[src/rtl/decode_pkg.sv]
`default_nettype none
// +-----------------------------------------------------------------------------+
// | Module      : decode_pkg                                                    |
// | Description : Shared defaults, control-bundle bit indices and E-stage       |
// |               update actions for the decode pipeline slice.                 |
// | Revision    : 1.0 - initial release                                         |
// +-----------------------------------------------------------------------------+
package decode_pkg;

    localparam int XLEN_DEF      = 19;
    localparam int NREG_DEF      = 8;
    localparam int CTRL_W_DEF    = 12;

    localparam int CTRL_REGWRITE = 0;
    localparam int CTRL_LOAD     = 1;

    typedef enum logic [1:0] {
        E_LOAD   = 2'd0,
        E_HOLD   = 2'd1,
        E_BUBBLE = 2'd2,
        E_FLUSH  = 2'd3
    } eAction_t;

endpackage
`default_nettype wire

[src/rtl/reg_file_p.sv]
`default_nettype none
// +-----------------------------------------------------------------------------+
// | Module      : reg_file_p                                                    |
// | Description : NREG x XLEN register file, one write port, two async reads.   |
// |               DECODE_WB_BYPASS_EN forwards the write data to matching reads.|
// | Revision    : 1.0 - initial release                                         |
// +-----------------------------------------------------------------------------+
module reg_file_p
    import decode_pkg::*;
#(
    parameter int XLEN    = XLEN_DEF,
    parameter int NREG    = NREG_DEF,
    parameter int R0_ZERO = 0
) (
    input  logic                     clk,
    input  logic                     rst,
    input  logic                     writeEn,
    input  logic [$clog2(NREG)-1:0]  writeAddr,
    input  logic [XLEN-1:0]          writeData,
    input  logic [$clog2(NREG)-1:0]  readAddrA,
    input  logic [$clog2(NREG)-1:0]  readAddrB,
    output logic [XLEN-1:0]          readDataA,
    output logic [XLEN-1:0]          readDataB
);

    localparam int c_ADDR_W = $clog2(NREG);

    logic [XLEN-1:0]                r_regs [NREG];
    logic                           w_wrActive;
    logic [1:0][c_ADDR_W-1:0]       w_rAddr;
    logic [1:0][XLEN-1:0]           w_rData;

    assign w_wrActive = writeEn && !((R0_ZERO != 0) && (writeAddr == '0));

    always_ff @(posedge clk or negedge rst) begin
        if (!rst) begin
            for (int i = 0; i < NREG; i++) begin
                r_regs[i] <= '0;
            end
        end else if (w_wrActive) begin
            r_regs[writeAddr] <= writeData;
        end
    end

    assign w_rAddr = {readAddrB, readAddrA};

    for (genvar p = 0; p < 2; p++) begin : g_rdPort
        logic w_isZero;
        logic w_bypass;

        assign w_isZero = (R0_ZERO != 0) && (w_rAddr[p] == '0);
`ifdef DECODE_WB_BYPASS_EN
        assign w_bypass = w_wrActive && (writeAddr == w_rAddr[p]);
`else
        assign w_bypass = 1'b0;
`endif
        assign w_rData[p] = w_isZero ? '0 :
                            w_bypass ? writeData : r_regs[w_rAddr[p]];
    end

    assign readDataA = w_rData[0];
    assign readDataB = w_rData[1];

endmodule
`default_nettype wire

[src/rtl/decode_pipe.sv]
`default_nettype none
// +-----------------------------------------------------------------------------+
// | Module      : decode_pipe                                                   |
// | Description : D-stage register read, load-use hazard detection and the     |
// |               D->E pipeline register. Optional DECODE_WB_BYPASS_EN.        |
// | Revision    : 1.0 - initial release                                         |
// +-----------------------------------------------------------------------------+
module decode_pipe
    import decode_pkg::*;
#(
    parameter int XLEN    = XLEN_DEF,
    parameter int NREG    = NREG_DEF,
    parameter int CTRL_W  = CTRL_W_DEF,
    parameter int R0_ZERO = 0
) (
    input  logic                     clk,
    input  logic                     rst,
    input  logic                     validD,
    input  logic [$clog2(NREG)-1:0]  rs1D,
    input  logic [$clog2(NREG)-1:0]  rs2D,
    input  logic [$clog2(NREG)-1:0]  rdD,
    input  logic                     useAD,
    input  logic                     useBD,
    input  logic [CTRL_W-1:0]        ctrlD,
    input  logic [XLEN-1:0]          immD,
    input  logic [XLEN-1:0]          pcD,
    input  logic [XLEN-1:0]          pcplus4D,
    input  logic                     regwriteW,
    input  logic [$clog2(NREG)-1:0]  rdW,
    input  logic [XLEN-1:0]          resultW,
    input  logic                     readyE,
    input  logic                     flushE,
    output logic                     validE,
    output logic [CTRL_W-1:0]        ctrlE,
    output logic [XLEN-1:0]          RD1E,
    output logic [XLEN-1:0]          RD2E,
    output logic [XLEN-1:0]          immE,
    output logic [XLEN-1:0]          pcE,
    output logic [XLEN-1:0]          pcplus4E,
    output logic [$clog2(NREG)-1:0]  rs1E,
    output logic [$clog2(NREG)-1:0]  rs2E,
    output logic [$clog2(NREG)-1:0]  rdE,
    output logic                     stallD
);

    logic [XLEN-1:0] w_rd1;
    logic [XLEN-1:0] w_rd2;
    logic            w_eIsLoad;
    logic            w_rdEHazardable;
    logic            w_srcMatch;
    logic            w_loadHaz;
    eAction_t        w_eAction;

    reg_file_p #(
        .XLEN    (XLEN),
        .NREG    (NREG),
        .R0_ZERO (R0_ZERO)
    ) u_regFile (
        .clk       (clk),
        .rst       (rst),
        .writeEn   (regwriteW),
        .writeAddr (rdW),
        .writeData (resultW),
        .readAddrA (rs1D),
        .readAddrB (rs2D),
        .readDataA (w_rd1),
        .readDataB (w_rd2)
    );

    // A load in E cannot forward its result to the instruction right behind it.
    assign w_eIsLoad       = validE && ctrlE[CTRL_LOAD] && ctrlE[CTRL_REGWRITE];
    assign w_rdEHazardable = !((R0_ZERO != 0) && (rdE == '0));
    assign w_srcMatch      = (useAD && (rs1D == rdE)) || (useBD && (rs2D == rdE));
    assign w_loadHaz       = validD && w_eIsLoad && w_srcMatch && w_rdEHazardable;

    assign stallD = validD && (w_loadHaz || !readyE) && !flushE;

    always_comb begin
        w_eAction = E_LOAD;
        if (flushE) begin
            w_eAction = E_FLUSH;
        end else if (!readyE) begin
            w_eAction = E_HOLD;
        end else if (w_loadHaz) begin
            w_eAction = E_BUBBLE;
        end
    end

    // Data fields are left untouched on flush/bubble; only valid/ctrl matter then.
    always_ff @(posedge clk or negedge rst) begin
        if (!rst) begin
            validE   <= 1'b0;
            ctrlE    <= '0;
            RD1E     <= '0;
            RD2E     <= '0;
            immE     <= '0;
            pcE      <= '0;
            pcplus4E <= '0;
            rs1E     <= '0;
            rs2E     <= '0;
            rdE      <= '0;
        end else begin
            case (w_eAction)
                E_FLUSH, E_BUBBLE: begin
                    validE <= 1'b0;
                    ctrlE  <= '0;
                end
                E_LOAD: begin
                    validE   <= validD;
                    ctrlE    <= validD ? ctrlD : '0;
                    RD1E     <= w_rd1;
                    RD2E     <= w_rd2;
                    immE     <= immD;
                    pcE      <= pcD;
                    pcplus4E <= pcplus4D;
                    rs1E     <= rs1D;
                    rs2E     <= rs2D;
                    rdE      <= rdD;
                end
                default: ;
            endcase
        end
    end

endmodule
`default_nettype wire

[config.mk]
export PLATFORM = asap7
export DESIGN_NAME = decode_pipe
export DESIGN_NICKNAME = d
export VERILOG_FILES = /design/src/rtl/decode_pkg.sv /design/src/rtl/reg_file_p.sv /design/src/rtl/decode_pipe.sv
export SDC_FILE = /design/constraint.sdc
export NUM_CORES = 1
export LEC_CHECK = 0
export BUFFER_PORTS_ARGS = -buffer_cell BUFx2_ASAP7_75t_R
export CAP_MARGIN = 20
export CORE_MARGIN = 1.5
export CORE_UTILIZATION = 50
export CORNER = BC
export CTS_CLUSTER_DIAMETER = 50
export DETAILED_ROUTE_END_ITERATION = 6
export GPL_ROUTABILITY_DRIVEN = 0
export PLACE_DENSITY = 0.79
export SYNTH_ARGS = -nofsm -noshare
export SYNTH_HDL_FRONTEND = slang
export SYNTH_HIERARCHICAL = 1
export SYNTH_MINIMUM_KEEP_SIZE = 0
export SYNTH_SLANG_ARGS = --single-unit
export TNS_END_PERCENT = 30
[constraint.sdc]
# times in ps, capacitances in fF
create_clock -name clk -period 180 [get_ports clk]
set_input_delay 27 -clock clk [delete_from_list [all_inputs] [get_ports clk]]
set_output_delay 27 -clock clk [all_outputs]
set_load 2 [all_outputs]
# Yosys cells after proc, flatten, opt, wreduce, memory -nomap -nowiden
# Index checks and enable logic that the tools add are counted.
[op_classes] n_lt_le_gt_ge=4 reduce_logical=16 n_mux=15 eq_ne=4 bitwise_logic=3
[op_table] op="$bwmux 152" n=1
[op_table] op="$bmux 19 s3" n=2
[op_table] op="$mux 19" n=5
[op_table] op="$demux 19 s3" n=1
[op_table] op="$pmux 12 s2" n=1
[op_table] op="$ge 4x4->1 const B" n=3
[op_table] op="$mux 12" n=1
[op_table] op="$not 3->4" n=3
[op_table] op="$logic_and 1x1->1" n=9
[op_table] op="$eq 3x3->1" n=2
[op_table] op="$mux 2" n=3
[op_table] op="$eq 2x2->1 const B" n=2
[op_table] op="$lt 4x1->1 const B" n=1
[op_table] op="$logic_not 1->1" n=2
[op_table] op="$logic_not 2->1" n=1
[op_table] op="$logic_or 1x1->1" n=2
[op_table] op="$pmux 1 s2" n=1
[op_table] op="$reduce_bool 2->1" n=1
[op_table] op="$reduce_or 2->1" n=1
[word_totals] regBits=269 out_inout_bits=118 wordCells=60 in_bits=108

# Depth between registers and ports, before layout
# Gate-level depths: netlist of run 1.
[depth] ltp_word=10 depth_mapped=10 depth_no_buf=8

# Modules after synthesis
# The synthesis of run 1 kept the hierarchy.
[modules_own_cells] mod="decode_pipe" area_each_um2=136.265 seq_area_each_um2=44.352 cells_each=1135 instances=1
[modules_own_cells] mod="reg_file_p" area_each_um2=131.964 seq_area_each_um2=57.620 cells_each=971 instances=1

# Worst setup path before layout of run 1
# Ideal clock, no wire load.
[synth_path] path_kind="register to output" start="register rdE[2]" end="output port stallD" required_time_ps=153.0 arrival_ps=163.5 path_stages_with_launch=7 path_slack_ps=-10.5 n_path_buf=2 cell_sequence="DFFASRHQNx1 BUFx6f XNOR2x1 OR4x1 AO21x1 BUFx3 AOI21x1"
[synth_via] elab_chain_len=7 word_cells_on_any_way=9 cone_classes="eq/ne: 2; reduce/logical: 7"
[synth_rtl] item="from (decl)" line_no="decode_pipe.sv:42" rtl="output logic [$clog2(NREG)-1:0] rdE,"
[synth_rtl] item="from (signal assigned)" line_no="decode_pipe.sv:118" rtl="rdE <= rdD;"
[synth_rtl] item="$eq 3x3->1" line_no="decode_pipe.sv:73" rtl="assign w_srcMatch = (useAD && (rs1D == rdE)) || (useBD && (rs2D == rdE));"
[synth_rtl] item="$logic_and 1x1->1" line_no="decode_pipe.sv:73"
[synth_rtl] item="$logic_or 1x1->1 *" line_no="decode_pipe.sv:73"
[synth_rtl] item="$logic_and 1x1->1 *" line_no="decode_pipe.sv:74" rtl="assign w_loadHaz = validD && w_eIsLoad && w_srcMatch && w_rdEHazardable;"
[synth_rtl] item="$logic_or 1x1->1 *" line_no="decode_pipe.sv:76" rtl="assign stallD = validD && (w_loadHaz || !readyE) && !flushE;"
[synth_rtl] item="$logic_and 1x1->1 * (2 in a row)" line_no="decode_pipe.sv:76"
[synth_rtl] item="to (decl)" line_no="decode_pipe.sv:43" rtl="output logic stallD"
# Every way passes the cells marked *; elsewhere a longest branch is shown, timed or not.

# Worst setup path in the final report of run 1
[layout_path] start="register rdE[1]" end="output port stallD"
# Same word-level chain as after synthesis.

==> results.cfg, run 1 <==
[place]
hpwl_um = 4910
io_buffers = 225
dp_cells = 2728
dp_slack_ps = -43.7
postPlaceCellArea_um2 = 303

[clocking]
clock_latency_ps = 69
cts_buffers = 16
root_buffer = BUFx8
cts_tree = done
clkTransAtPathRegs_ps = 23
cts_max_path_buffers = 3
htree_levels = 1
clock-sinks = 269

[sta]
final.period_utilization = 1.43
hold_viol_final = 0
worst_slew_pin_slew_ps = 162
min_period_ps = 257
tns_ps = -4296
max_slew_margin = 0.495
fmax_mhz = 3890
whs_ps = 1.67
fin_ws_ps = -77.4
final_max_slew_viol_count = 0
skew_ps = 7.85
rsz0062_at_grt = yes
setup_viol = 120

[drt]
routed_wl_um = 7120
wire_per_inst_um = 2.50
vias_per_cell = 7.83
dr_wl_m4_um = 1050
wl_m2_um = 2410
dr.pass1.iters = 4
top_layer_used = M5
routed-wl-m3_um = 3490
vias = 22300
drc = 0
drtIter0Drc = 565
detail-route-antenna-nets = 0

[hold_path]
min_path_cells = 5
min_path_type = input pin to flip-flop
min_to = pcplus4E[7]
hp-start = pcplus4D[7]

[pwr]
total_power_mw = 7.68
comb_power_share = 0.377
pwr-share-clk = 0.240
powerDensity_mw_per_mm2 = 24000
p_leak_nw = 184
power_switching_mw = 2.60
p_sw_frac = 0.339
max-vdd-ir-drop_uv = 8570
seqPwrFrac = 0.383
p_int_mw = 5.08

[floorplanning]
dieWidth_um = 26.2
die-area_um2 = 684
row_count = 85
ioPinCount = 226
core_um2 = 530
initial_utilization = 0.506
fp.dieH_um = 26.2

[critical_path]
crit_type = flip-flop to output pin
crit_fanout = 3
cp.required_ps = 153
r2r_setup_slack_ps = -59
crit_path_start_kind = flip-flop
crit_arrival_ps = 230
r2r-start = rdE[1]
rr_worst_depth = 8
end_kind = output pin
worstReg2RegEnd = pcE[13]

[finish]
final_util = 0.604
nNetsFinal = 2776
fin_cells = 2846
syn_to_final_growth_pct = 19.5
antenna_cells = 0
stdcell_area_um2 = 320
drive_above_1_share = 0.336

[synthesis]
synth_seq_cells = 269
seq_area_frac_synth = 0.380
yosys_warnings = 33
syn_area_um2 = 268
postSynthAreaPerCell_um2 = 0.127
synthDistinctLibCells = 25
synth_cells = 2106

[grt]
grt_pass1_wl_um = 10700
first_global_vias = 19600
grt_max_degree = 56
track_usage = 0.120
grt_overflow_total = 0

[status]
violations = setup timing
status = finished with violations

[job]
max-cap-violations = 0
==> state kept, by name, indices dropped and copies added (netlist names) <==
name              cells
pcplus4E             19
u_regFile/r_regs    152
RD2E                 19
rs2E                  3
rs1E                  3
rdE                   3
RD1E                 19
ctrlE                12
pcE                  19
validE                1
immE                 19
==> synthesized netlist by cell type <==
cell / count / area (um2)
DFFASRHQNx1: 269 / 102
BUFx12f: 2 / 0.525
AND4x1: 7 / 0.714
INVx2: 3 / 0.175
XNOR2x1: 6 / 1.05
OA211x2: 256 / 29.9
OA21x2: 104 / 10.6
AND4x2: 2 / 0.233
XOR2x2: 6 / 0.962
BUFx4f: 8 / 0.933
AOI21x1: 1 / 0.117
NAND2x1: 152 / 13.3
BUFx3: 43 / 3.76
AO32x1: 13 / 1.52
NOR3x1: 104 / 16.7
BUFx6f: 22 / 3.21
INVx1: 305 / 13.3
BUFx2: 118 / 8.60
NOR2x1: 154 / 13.5
OR4x1: 41 / 4.18
AND3x1: 210 / 18.4
NOR2x2: 4 / 0.583
TIEHIx1: 2 / 0.0875
AND2x2: 17 / 1.49
AO21x1: 257 / 22.5
==> what timing repair did <==
action | CTS | global route
pin swaps | 8 | 28
setup buffers | 11 | 4
endpoints found under the hold margin | 204 | 0
endpoints found under the setup margin | 121 | 126
gates resized for setup | 50 | 34
hold buffers | 62 | 0
gates cloned | 9 | 6
==> per-layer routing <==
layer  up-vias  track usage
M1        7995            -
M7           -            0
M4         165       0.0308
M2       12100        0.290
M3        2026        0.247
M5           0       0.0185
M6           0            0
==> placed cells by master (no fill, tap or decap), drive strengths merged, types with 41 or more instances in the layout <==
cell,instances
AND3,210
AO21,257
BUF,495
DFFASRHQN,269
INV,309
NAND2,152
NOR2,158
NOR3,104
OA21,104
OA211,256
OR4,41
TIEHI,269
==> logic make-up after synthesis <==
| kind of cell | share of synthesized area |
|---|---|
| XOR/XNOR | 0.00750 |
| flip-flops | 0.380 |
| buffers and inverters | 0.114 |
| other | 0.000326 |
| AND/OR/NAND/NOR | 0.257 |
| AO/OA/AOI/OAI | 0.241 |
==> worst max path at each step <==
| stage | from | end | slack, ps | cells past startpoint |
|---|---|---|---|---|
| after detailed placement | rs1D[0] | RD1E[1] | -44 | 9 |
| after floorplan | rdE[0] | stallD | -10 | 6 |
| after global placement | rs1D[0] | RD1E[0] | -43 | 9 |
| after CTS | rdE[2] | stallD | -78 | 6 |
| final | rdE[1] | stallD | -77 | 6 |
| after global routing | rdE[2] | stallD | -86 | 6 |
==> critical path, cell delays in order (launching register included) <==
cell and delay [ps]:
DFFASRHQNx1 45, BUFx6f 17, XNOR2x1 14, OR4x2 34, AO21x2 21, AOI21x1 11
BUFx3 16
==> layout make-up <==
class	instances	area, um2
tie cells	269	11.8
fillers	2611	210
flip-flops and latches	269	102
clock inverters	1	0.0729
multi-input cells	1334	136
inverters	308	13.6
repair buffers	470	45.7
clock buffers	25	6.60
well taps	170	4.96
==> power groups by stage <==
stage | Combinational [mW] | Clock, mW | Sequential, mW
after floorplan | 2.09 | 0 | 2.92
after global placement | 2.69 | 0 | 2.96
after detailed placement | 2.73 | 0 | 2.98
after CTS | 2.84 | 1.84 | 2.94
after global routing | 3.01 | 1.90 | 2.97
final | 2.90 | 1.84 | 2.94
(Power assumes the default switching activity.)
==> run 2, diff against run 1 <==
PLACE_DENSITY = default   (was 0.79)
PLACE_DENSITY_LB_ADDON = 0.3   (was default)
==> results.cfg, run 2 (synthesis results as in run 1) <==
[status]
status = finished with violations
violations = setup timing

[drt]
wl_m2_um = 2500
dr.pass1.iters = 4
routed-wl-m3_um = 3600
vias = 22700
routed_wl_um = 7450
dr_wl_m4_um = 1150
wire_per_inst_um = 2.58
drtIter0Drc = 660
detail-route-antenna-nets = 0
vias_per_cell = 7.88
drc = 0

[clocking]
root_buffer = BUFx8
htree_levels = 1
clock-sinks = 269
cts_max_path_buffers = 3
clock_latency_ps = 67
cts_tree = done
cts_buffers = 16
clkTransAtPathRegs_ps = 17

[sta]
min_period_ps = 256
max_slew_margin = 0.697
rsz0062_at_grt = yes
setup_viol = 121
fin_ws_ps = -76.1
fmax_mhz = 3900
final_max_slew_viol_count = 0
skew_ps = 6.11
hold_viol_final = 0
tns_ps = -5051
final.period_utilization = 1.42
worst_slew_pin_slew_ps = 97.1

[critical_path]
crit_fanout = 4
critPathLaunch = rdE[1]
worstReg2RegEnd = RD1E[1]
cp.required_ps = 153
r2r_setup_slack_ps = -49
crit_path_start_kind = flip-flop
crit_arrival_ps = 229
end_kind = output pin
rr_worst_depth = 9
r2r-start = rdE[0]
crit_type = flip-flop to output pin

[place]
hpwl_um = 4980
postPlaceCellArea_um2 = 304
dp_slack_ps = -43.3
io_buffers = 225

[job]
max-cap-violations = 0

[floorplanning]
fp.dieH_um = 26.2
dieWidth_um = 26.2
initial_utilization = 0.506
ioPinCount = 226
core_um2 = 530
row_count = 85
die-area_um2 = 684

[grt]
grt_pass1_wl_um = 11200
first_global_vias = 20200
track_usage = 0.126
grt_max_degree = 48
grt_overflow_total = 0

[pwr]
max-vdd-ir-drop_uv = 8740
seqPwrFrac = 0.382
comb_power_share = 0.388
p_leak_nw = 188
powerDensity_mw_per_mm2 = 23800
pwr-share-clk = 0.230
p_sw_frac = 0.344
p_int_mw = 5.04
power_switching_mw = 2.65

[hold_path]
hp-start = resultW[15]
min_to = u_regFile/r_regs[110]
min_path_type = input pin to flip-flop
min_path_cells = 4

[finish]
largest_register_ff_count = 152
final_util = 0.610
fillerInstances = 2752
multiInputGateArea_um2 = 136
stdcell_area_um2 = 324
final_cell_mix = 302 x INVx1, 280 x BUFx2, 269 x DFFASRHQNx1, 269 x TIEHIx1, 257 x AO21x1
antenna_cells = 0
syn_to_final_growth_pct = 20.6
nNetsFinal = 2813
drive_above_1_share = 0.345
regArea_um2 = 102
regMostFlops = u_regFile/r_regs
mostFrequentLayoutCell = INVx1
## run 2: changes by cell type in the layout (fill, tap and decap cells not counted), moves of 2 or more
cell and change:
BUFx3 +31, BUFx4f +7, BUFx6f -5, BUFx12 -3
BUFx12f +3, INVx3 +3, INVx1 +2, INVx2 -2
INVx4 +2
## run 2: timing repair
| action | 4_1_cts | 5_1_grt |
|---|---|---|
| hold buffers | 63 | 0 |
| setup buffers | 15 | 9 |
| setup endpoints to repair | 121 | 124 |
| endpoints found under the hold margin | 189 | 0 |
| cloned | 17 | 7 |
| pin swaps | 70 | 91 |
| resized for setup | 67 | 42 |
## run 2: power by group through the flow
stage	registers (mW)	clock network (mW)	logic, mW
floorplan	2.92	0	2.09
global route	2.96	1.83	3.10
finish	2.93	1.77	2.98
global placement	2.96	0	2.75
CTS	2.93	1.77	2.92
detailed placement	2.97	0	2.78
## run 2: per-layer routing
metal,GRT usage,up-vias,part of all wire
M1,-,8068,-
M2,0.310,12400,0.34
M3,0.256,2092,0.48
M4,0.0314,187,0.15
M5,0.0191,0,0.026
M6,0,0,0
M7,0,-,0
## run 2: area by class of cell
class                   instances  area share
multi-input cells            1334       0.420
flip-flops and latches        269       0.315
repair buffers                507       0.151
inverters                     308      0.0419
tie cells                     269      0.0364
clock buffers                  22      0.0183
well taps                     170      0.0153
clock inverters                 6     0.00144
## run 2: critical path, stage by stage, from the launching register on
cell and delay [ps]:
DFFASRHQNx1 43, BUFx6f 18, XNOR2x1 15, OR4x2 35
AO21x1 21, AOI21x1 12, BUFx3 16
## run 2: through the flow
stage	hold WS [ps]	std cells	power [mW]
after floorplan	10.1	2373	5.01
after global placement	35.7	2751	5.71
after detailed placement	35.8	2751	5.75
after CTS	2.48	2874	7.63
after global routing	2.60	2885	7.89
final	3.65	2885	7.69
## run 2: worst max path at each step
stage,to,slack (ps),cells past startpoint
3_5_place_dp,RD1E[7],-43,9
5_1_grt,stallD,-83,6
3_3_place_gp,RD1E[4],-43,9
6_report,stallD,-76,6
2_1_floorplan,stallD,-10,6
4_1_cts,stallD,-80,6
==> run 3, diff against run 2 <==
CORE_UTILIZATION = 40   (was 50)
GPL_ROUTABILITY_DRIVEN = 1   (was 0)
clock period = 270 ps   (was 180 ps; I/O delays follow)
==> results.cfg, run 3 (synthesis results as in run 1) <==
[status]
status = finished with violations
violations = setup timing

[pwr]
p_leak_nw = 162
comb_power_share = 0.360
power_switching_mw = 1.73
p_sw_frac = 0.350
pwr-share-clk = 0.242
seqPwrFrac = 0.398
powerDensity_mw_per_mm2 = 16200
total_power_mw = 4.93
p_int_mw = 3.20
max-vdd-ir-drop_uv = 5680

[finish]
mostFrequentLayoutCell = INVx1
nNetsFinal = 2629
largest_register_ff_count = 152
stdcell_area_um2 = 304
regMostFlops = u_regFile/r_regs
regArea_um2 = 102
multiInputGateArea_um2 = 136
antenna_cells = 0
fillerInstances = 3477
drive_above_1_share = 0.296
final_cell_mix = 303 x INVx1, 269 x DFFASRHQNx1, 269 x TIEHIx1
syn_to_final_growth_pct = 13.4

[sta]
fmax_mhz = 3650
final_max_slew_viol_count = 0
min_period_ps = 274
hold_viol_final = 0
max_slew_margin = 0.514
final.period_utilization = 1.02
fin_ws_ps = -4.19
rsz0062_at_grt = yes
skew_ps = 7.26
setup_viol = 1
worst_slew_pin_slew_ps = 156

[grt]
first_global_vias = 18700
track_usage = 0.102
grt_pass1_wl_um = 11000
grt_overflow_total = 0
grt_max_degree = 105

[critical_path]
crit_type = flip-flop to output pin
crit_fanout = 3
end_kind = output pin
crit_path_start_kind = flip-flop
crit_arrival_ps = 234
cp.required_ps = 230

[floorplanning]
row_count = 95
ioPinCount = 226
dieWidth_um = 28.9
initial_utilization = 0.404
core_um2 = 663
fp.dieH_um = 28.9
die-area_um2 = 835

[clocking]
cts_max_path_buffers = 3
clock_latency_ps = 68
clkTransAtPathRegs_ps = 14
root_buffer = BUFx8
clock-sinks = 269
htree_levels = 1
cts_buffers = 16
cts_tree = done

[job]
max-cap-violations = 0

[place]
gp_congestion = 0.565
io_buffers = 225
postPlaceCellArea_um2 = 294
hpwl_um = 4820

[drt]
wire_per_inst_um = 2.66
vias = 21400
detail-route-antenna-nets = 0
dr.pass1.iters = 4
vias_per_cell = 7.74
drc = 0
routed_wl_um = 7380
drtIter0Drc = 614

[hold_path]
min_path_type = input pin to asynchronous set/reset pin
-- run 3: changes by cell type in the layout (fill, tap and decap cells not counted), sizes merged --
cell | previous run | this run
INV | 314 | 312
BUF | 529 | 347
-- run 3: path summary, 6_finish.rpt --
| check | start | to | slack (ps) | cells past startpoint |
|---|---|---|---|---|
| max in group asynchronous | rst | u_regFile/r_regs[78] | 163 | 4 |
| worst max-delay path | rdE[1] | stallD | -4 | 6 |
| worst max register to register | rdE[2] | immE[10] | 27 | 7 |
| worst min-delay path | rst | immE[13] | 1 | 3 |
| min in group clk | resultW[17] | u_regFile/r_regs[74] | 4 | 3 |
| worst min register to register | ctrlE[7] | ctrlE[7] | 47 | 2 |
-- run 3: critical path, cell delays in order, from the launching register on --
cell	delay [ps]
DFFASRHQNx1	46
BUFx6f	18
XNOR2x1	15
OR4x2	33
AO21x1	20
AOI21x1	14
BUFx3	19
-- run 3: layer usage --
| metal | track usage | wire, um | up-vias |
|---|---|---|---|
| M2 | 0.261 | 2920 | 12000 |
| M1 | - | - | 7702 |
| M7 | 0 | 0 | - |
| M4 | 0.0226 | 837 | 152 |
| M3 | 0.200 | 3460 | 1617 |
| M5 | 0.0146 | 157 | 0 |
| M6 | 0 | 0 | 0 |
-- run 3: final cells by class --
class	count	share of cell area
inverter	308	0.0445
tap	238	0.0228
tie	269	0.0387
clock buffer	24	0.0199
sequential	269	0.335
clock inverter	4	0.00101
timing repair buffer	323	0.0921
multi-input combinational	1334	0.446
-- run 3: power by group through the flow --
stage / sequential (mW) / clock, mW / combinational (mW)
finish: 1.96 / 1.19 / 1.78
CTS: 1.96 / 1.20 / 1.77
floorplan: 1.94 / 0 / 1.39
global placement: 1.99 / 0 / 1.71
global route: 1.98 / 1.24 / 1.85
detailed placement: 2.00 / 0 / 1.72
-- run 3: repair_timing --
| action | in CTS | in global routing |
|---|---|---|
| resized for setup | 1 | 0 |
| pin swaps | 2 | 3 |
| cloned | 0 | 0 |
| setup buffers | 9 | 2 |
| hold buffers | 34 | 0 |
| setup endpoints to repair | 1 | 1 |
| endpoints found under the hold margin | 204 | 0 |
-- run 3: metrics by stage --
stage           util  hold WS [ps]  std cells  setup WS (ps)  setup TNS, ps
3_3_place_gp   0.444          46.0       2696           23.9              0
3_5_place_dp   0.444          46.3       2696           23.7              0
4_1_cts        0.458        0.0320       2767          -13.1          -13.1
5_1_grt        0.459          1.53       2769          -12.0          -12.0
2_1_floorplan      -          23.6       2373           66.0              0
6_report       0.459          1.43       2769          -4.19          -4.19
